## src/rtl/instr_loader.sv

```systemverilog
// Instruction memory loader: zero-fills a 1 KiB instruction memory, then streams a
// length-prefixed, XOR-checksummed program image into it while holding the core in reset.
module instr_loader (
  input  logic       clk,
  input  logic       reset_n,
  input  logic       start,
  input  logic [7:0] rx_data,
  input  logic       rx_valid,
  output logic       rx_ready,
  output logic       mem_we,
  output logic [9:0] mem_addr,
  output logic [7:0] mem_wdata,
  output logic       cpu_hold,
  output logic       busy,
  output logic       done,
  output logic       error,
  output logic [2:0] state_dbg
);

  // Byte stream handshake: a byte transfers on a rising clk edge where rx_valid && rx_ready.
  // rx_ready is a function of state only and never looks at rx_valid; rx_data must be stable
  // while rx_valid is high.

  typedef enum logic [2:0] {
    IDLE   = 3'd0,
    CLEAR  = 3'd1,
    LEN_LO = 3'd2,
    LEN_HI = 3'd3,
    DATA   = 3'd4,
    CHECK  = 3'd5,
    DONE   = 3'd6,
    ERROR  = 3'd7
  } state_t;

  state_t      state;
  state_t      state_nx;

  logic        accept;
  logic [7:0]  len_lo;
  logic [15:0] len_word;
  logic        len_bad;
  logic [8:0]  n_words;
  logic [10:0] byte_count;
  logic [9:0]  idx;
  logic        last_byte;
  logic [7:0]  csum;
  logic        clear_last;

  assign accept     = rx_valid && rx_ready;
  assign len_word   = {rx_data, len_lo};
  assign len_bad    = (len_word == 16'd0) || (len_word > 16'd256);
  assign byte_count = {n_words, 2'b00};
  // 11-bit compare so that N=256 (1024 bytes) ends at index 1023 without wrapping.
  assign last_byte  = (({1'b0, idx} + 11'd1) == byte_count);
  assign clear_last = (mem_addr == 10'd1023);
  assign state_dbg  = state;

  always_ff @(posedge clk or negedge reset_n) begin
    if (!reset_n) begin
      state <= IDLE;
    end else begin
      state <= state_nx;
    end
  end

  always_comb begin
    state_nx = state;
    rx_ready = 1'b0;
    cpu_hold = 1'b0;
    busy     = 1'b0;
    done     = 1'b0;
    error    = 1'b0;
    case (state)
      IDLE: begin
        if (start) state_nx = CLEAR;
      end
      CLEAR: begin
        cpu_hold = 1'b1;
        busy     = 1'b1;
        if (clear_last) state_nx = LEN_LO;
      end
      LEN_LO: begin
        rx_ready = 1'b1;
        cpu_hold = 1'b1;
        busy     = 1'b1;
        if (rx_valid) state_nx = LEN_HI;
      end
      LEN_HI: begin
        rx_ready = 1'b1;
        cpu_hold = 1'b1;
        busy     = 1'b1;
        if (rx_valid) state_nx = len_bad ? ERROR : DATA;
      end
      DATA: begin
        rx_ready = 1'b1;
        cpu_hold = 1'b1;
        busy     = 1'b1;
        if (rx_valid && last_byte) state_nx = CHECK;
      end
      CHECK: begin
        rx_ready = 1'b1;
        cpu_hold = 1'b1;
        busy     = 1'b1;
        if (rx_valid) state_nx = (rx_data == csum) ? DONE : ERROR;
      end
      DONE: begin
        done     = 1'b1;
        state_nx = IDLE;
      end
      ERROR: begin
        error    = 1'b1;
        cpu_hold = 1'b1;
        if (start) state_nx = CLEAR;
      end
      default: state_nx = IDLE;
    endcase
  end

  // Memory port is registered: each write appears the cycle after the edge that caused it.
  always_ff @(posedge clk or negedge reset_n) begin
    if (!reset_n) begin
      mem_we    <= 1'b0;
      mem_addr  <= 10'd0;
      mem_wdata <= 8'd0;
      len_lo    <= 8'd0;
      n_words   <= 9'd0;
      idx       <= 10'd0;
      csum      <= 8'd0;
    end else begin
      mem_we <= 1'b0;
      case (state)
        IDLE, ERROR: begin
          if (start) begin
            mem_we    <= 1'b1;
            mem_addr  <= 10'd0;
            mem_wdata <= 8'd0;
          end
        end
        CLEAR: begin
          if (clear_last) begin
            csum <= 8'd0;
          end else begin
            mem_we   <= 1'b1;
            mem_addr <= mem_addr + 10'd1;
          end
        end
        LEN_LO: begin
          if (accept) len_lo <= rx_data;
        end
        LEN_HI: begin
          if (accept && !len_bad) begin
            n_words <= len_word[8:0];
            idx     <= 10'd0;
          end
        end
        DATA: begin
          if (accept) begin
            mem_we    <= 1'b1;
            mem_addr  <= idx;
            mem_wdata <= rx_data;
            idx       <= idx + 10'd1;
            csum      <= csum ^ rx_data;
          end
        end
        default: ;
      endcase
    end
  end

endmodule

```

## config.mk

```make
export PLATFORM = asap7
export DESIGN_NAME = instr_loader
export DESIGN_NICKNAME = d
export VERILOG_FILES = /design/src/rtl/instr_loader.sv
export SDC_FILE = /design/constraint.sdc
export NUM_CORES = 1
export LEC_CHECK = 0
export ABC_AREA = 1
export BUFFER_PORTS_ARGS = -buffer_cell BUFx2_ASAP7_75t_R
export CORE_MARGIN = 1
export CORE_UTILIZATION = 53
export CORNER = TC
export CTS_CLUSTER_DIAMETER = 30
export DETAILED_ROUTE_END_ITERATION = 10
export MAX_ROUTING_LAYER = M5
export PLACE_DENSITY = 0.77
export SLEW_MARGIN = 20
export SYNTH_ARGS = -nofsm -noshare
export SYNTH_HDL_FRONTEND = slang
export SYNTH_SLANG_ARGS = --single-unit
```

## constraint.sdc

```tcl
# times in ps, capacitances in fF
create_clock -name clk -period 370 [get_ports clk]
set_input_delay 18.5 -clock clk [delete_from_list [all_inputs] [get_ports clk]]
set_output_delay 18.5 -clock clk [all_outputs]
set_load 3 [all_outputs]
```

Yosys cells after proc, flatten, opt, wreduce, memory -nomap -nowiden
Cells that the tools add are included.

cells by class
  $add $sub $neg = 3
  order comparisons = 1
  equal/unequal tests = 19
  muxes and demuxes = 31
  bitwise logic cells = 1
  reduce and logical (&&, ||, !) cells = 22

operators with widths
  operator                                             number
  two-way mux 10 bit                                   5
  two-way mux 8 bit                                    4
  case mux 8 bit (2 select lines)                      2
  case mux 10 bit (3 select lines)                     1
  case mux 3 bit (7 select lines)                      1
  adder 10 x 1 -> 10 bit, second input constant        2
  case mux 10 bit (2 select lines)                     1
  two-way mux 3 bit                                    6
  > comparator 16 x 9 -> 1 bit, second input constant  1
  zero test 16 bit                                     1
  != test 2 bit, second input constant                 8
  equality test 3 bit, second input constant           4
  adder 10 x 1 -> 11 bit, second input constant        1
  equality test 11 bit                                 1
  equality test 10 bit, second input constant          1
  two-way mux 1 bit                                    9
  AND reduction 3 bit                                  3
  equality test 8 bit                                  1
  bitwise XOR 8 bit                                    1
  equality test 3 x 2 -> 1 bit, second input constant  2
  AND reduction 6 bit                                  1
  nonzero test 2 bit                                   3
  OR reduction 6 bit                                   1
  OR reduction 5 bit                                   1
  other kinds (13)                                     16

word-level totals
  register bits = 57
  output and inout port bits = 27
  logic and storage cells = 85

Depth between registers and ports, before layout
  depth after elaboration = 7
  mapped depth = 13

Worst setup path after synthesis
OpenSTA, ideal clock, no wires.

  kind = register to register
  start = register idx[0]
  end = register state[0] (netlist: state_dbg[0])
  library setup time = 23.9 ps
  arrival = 312.1 ps
  slack = 34.0 ps
  cell stages (with the launch flop) = 11
  buffers on the path = 0
  period minus slack after synthesis = 336.0 ps
  path through = DFFASRHQNx1 -> NOR2x2 -> NAND2x1 -> NOR2x2 -> NAND2x1 -> NAND2x1 -> XOR2x2 -> NAND3x1 -> OAI21x1 -> NAND2x1 -> OAI21x1

between the ends
  word-level cells in the longest chain between the ends = 5

RTL lines
  element                               line  text
  from (decl)                           44    logic [9:0] idx;
  from (signal assigned)                161   idx <= idx + 10'd1;
  adder 10 x 1 -> 11 bit                54    assign last_byte = (({1'b0, idx} + 11'd1) == byte_count);
  equality test 11 bit                  54
  logical AND 1 bit                     98    if (rx_valid && last_byte) state_nx = CHECK;
  != test 2 bit (no source line)        --
  AND reduction 6 bit (no source line)  --
  to (signal assigned)                  62    state <= state_nx;
  to (decl)                             35    state_t state;

Every way passes these cells.
A chain may end at the register's enable or synchronous reset.

Worst setup path in the final report
  start = register mem_addr[0]
  end = register mem_addr[6]

between the ends
  word-level cells in the longest chain between the ends = 3
  elaborated cells on any way between the ends = 6
  those cells by class = 1 x add/sub; 2 x eq/ne; 2 x mux; 1 x reduce/logical

RTL lines
  element                                                                         line     text
  from (decl)                                                                     11       output logic [9:0] mem_addr,
  from (signal assigned)                                                          144      mem_addr <= mem_addr + 10'd1;
  from (signal assigned)                                                          159      mem_addr <= idx;
  adder 10 x 1 -> 10 bit / equality test 10 bit (equally long branches)           144, 55
  two-way mux 10 bit / != test 2 bit (equally long branches)                      --
  case mux 10 bit (3 select lines) / AND reduction 4 bit (equally long branches)  --

Several ways; a longest one is shown, not always the timed one. The select of a mux whose other input is x is not followed.

==> flow_summary.ini <==
[drt]
ant_nets = 0
via_per_inst = 6.41
routed_wl_mm = 1.04
drt-wirelength-per-cell_microns = 1.70
wl_m2_microns = 390
route.m4.wl_microns = 77
drt_iter0_drc = 93
route.m3.wl_microns = 544
vias = 3911
dr.pass1.iters = 2
drc = 0

[power_and_ir_drop]
power.density_nw_per_um2 = 13000
leakagePower_nw = 49.5
ir_drop_mv = 4.72
power_w = 0.000863

[synthesis]
ys_types = 35
synth-seq-area-share = 0.394
ys_top_cells_by_area = DFFASRHQNx1 (39%), OAI21x1 (6.6%), NAND2x1 (6.2%)
synthArstFlopShare = 1.00
synthCells = 402
syn_avg_cell_area_sq_um = 0.136
ys.flop_type = DFFASRHQNx1
synth_top_cell_by_area = DFFASRHQNx1
synthTopCellsByCount = DFFASRHQNx1 (57), INVx1 (57), NAND2x1 (39)
ys_ff_latch = 57
yosys_warnings = 1
synth_top_area_frac = 0.394
syn_area_sq_um = 54.9

[worst_setup_path]
slowest_delay_ps = 74
path_class = flop to flop
crit_chain = INVx4 > NAND2x2 > NOR2x2 > NAND2x2 > NOR2x2 > NAND3x2 > NOR2x2 > NAND3x2 > NAND2x2 > NAND2x2 > BUFx3 > NAND2x1 > OAI21x1
cpMaxStageDelayCell = DFFASRHQNx1
crit_fanout = 10
worstReg2RegStart = mem_addr[0]$_DFFE_PN0P_
cpMostUsedCell = NAND2x2
cp-startpoint = mem_addr[0]$_DFFE_PN0P_
required_ps = 412
critical_path.top_delay_family = simple AND/OR/NAND/NOR gates
crit_buf_inv = 2
crit_path_end_kind = flop
startpoint_type = flop
arrival_ps = 387

[placed_design]
gp_congestion = 0.612
dp_hpwl_microns = 789
placed_area_sq_um = 62.3
pre_cts_slack_ps = 24.4
port_buffers = 38

[cells_and_area]
diodes = 0
syn_to_final_growth_pct = 20.7
fin_nets = 544
layout-drive-gt1-share = 0.289
nFillCells = 570
final_cell_area_sq_um = 66.2

[timing]
max_slew.worst_pin.slew_ps = 134
fin_skew_ps = 5.42
max_freq_mhz = 2900
layout_setup_ws_ps = 25.4
min_period_ps = 345
whs_ps = 11.0
slew_headroom = 0.580
fin_setup_tns_ps = 0
final-hold-violation-count = 0
setup_viol = 0
finalMaxSlewViolations = 0
rsz0062_at_grt = false
fin_crit_sh = 0.931

[floorplan]
die_area_sq_um = 148
die_y_microns = 12.2
core.rowCount = 37
core-area_sq_um = 101
io_pins = 39
start_util = 0.544
die_w_microns = 12.2

[clock_tree]
clock_latency_ps = 62
cts_tree = built
clockBufferDepth = 2
numCtsBuffers = 9
cts_num_sinks = 57
htreeDepth = 3
clk_pin_slew_ps = 30
post-cts-setup-buffers = 0
cts-root-buf = BUFx2

[hold_path]
hold_start = rx_data[1]
min_path_type = primary input to flop

[grt]
grt_max_degree = 58
grt_usage = 0.117
grt_pass1_wl_mm = 1.73
grt_pass1_vias = 3683
gr-total-overflow = 0

[job]
maxCapViolations = 0

[status]
status = completed
## worst paths after layout
kind | end | slack, ps | cells after the start
hold reg to reg | csum[5]$_DFFE_PN0P_ | 58 | 1
setup reg to reg | mem_addr[6]$_DFFE_PN0P_ | 25 | 13
hold / removal | mem_wdata[1]$_DFFE_PN0P_ | 11 | 4
setup / recovery | mem_addr[6]$_DFFE_PN0P_ | 25 | 13
max in group asynchronous | state_dbg[0]$_DFFE_PN0P_ | 320 | 5
min in group asynchronous | mem_wdata[5]$_DFFE_PN0P_ | 20 | 5
## layout by cell type (no fill, tap or decap), drive strengths merged, types with 3 or more instances in the layout
cell type	instances
AND2	19
AND3	18
AO21	36
AO22	4
AO32	9
AOI21	10
BUF	90
DFFASRHQN	57
INV	64
NAND2	45
NAND3	14
NOR2	43
NOR3	4
OA21	3
OAI21	31
OR2	3
OR4	5
TIEHI	57
XNOR2	9
XOR2	10
## registers in the layout (all words and copies together), names as in the netlist
register / flops
n_words: 9
mem_addr: 10
state_dbg: 3
idx: 10
len_lo: 8
mem_we: 1
csum: 8
mem_wdata: 8
## per-stage QoR
step                utilization  instances
floorplan                     -        458
global placement          0.618        572
detailed placement        0.618        572
CTS                       0.646        603
global route              0.656        610
finish                    0.656        610
## repair_timing
item	CTS	global route
gates resized for setup	0	0
endpoints found under the hold margin	18	58
hold buffers	16	5
## cell families after synthesis
logic type	share of synthesized area
and+or+nand+nor	0.287
xor gates and xnor gates	0.0556
buffers and inverters	0.0760
DFF	0.394
other	0.000797
AOI/OAI and AO/OA	0.186
## worst reg2reg max path: stages, from the launching register on
cell and delay (ps):
DFFASRHQNx1 74, INVx4 14, NAND2x2 17, NOR2x2 15, NAND2x2 20, NOR2x2 20
NAND3x2 24, NOR2x2 21, NAND3x2 23, NAND2x2 16, NAND2x2 20, BUFx3 36
NAND2x1 17, OAI21x1 10
## metal layers
layer,vias to the layer above,part of all wire,global-route usage
M1,1503,-,-
M2,2186,0.38,0.199
M3,193,0.52,0.188
M4,29,0.074,0.0259
M5,0,0.025,0.0260
M6,0,0,-
M7,-,0,-
## power by group
group	leakage, nW	total [W]	internal (W)	switching (W)
clock	2.15	0.000147	0.0000808	0.0000661
combinational	38.1	0.000450	0.000187	0.000264
sequential	9.20	0.000265	0.000218	0.0000471
total	49.5	0.000863	0.000486	0.000377
## cell type report
class	count	area, sq um	area share
Clock buffer	15	1.72	0.0260
Inverter	64	2.97	0.0449
Multi-Input combinational cell	268	29.0	0.438
Sequential cell	57	21.6	0.326
Tap cell	74	2.16	0.0326
Tie cell	57	2.49	0.0377
Timing Repair Buffer	75	6.23	0.0940
(Power assumes the default switching activity.)
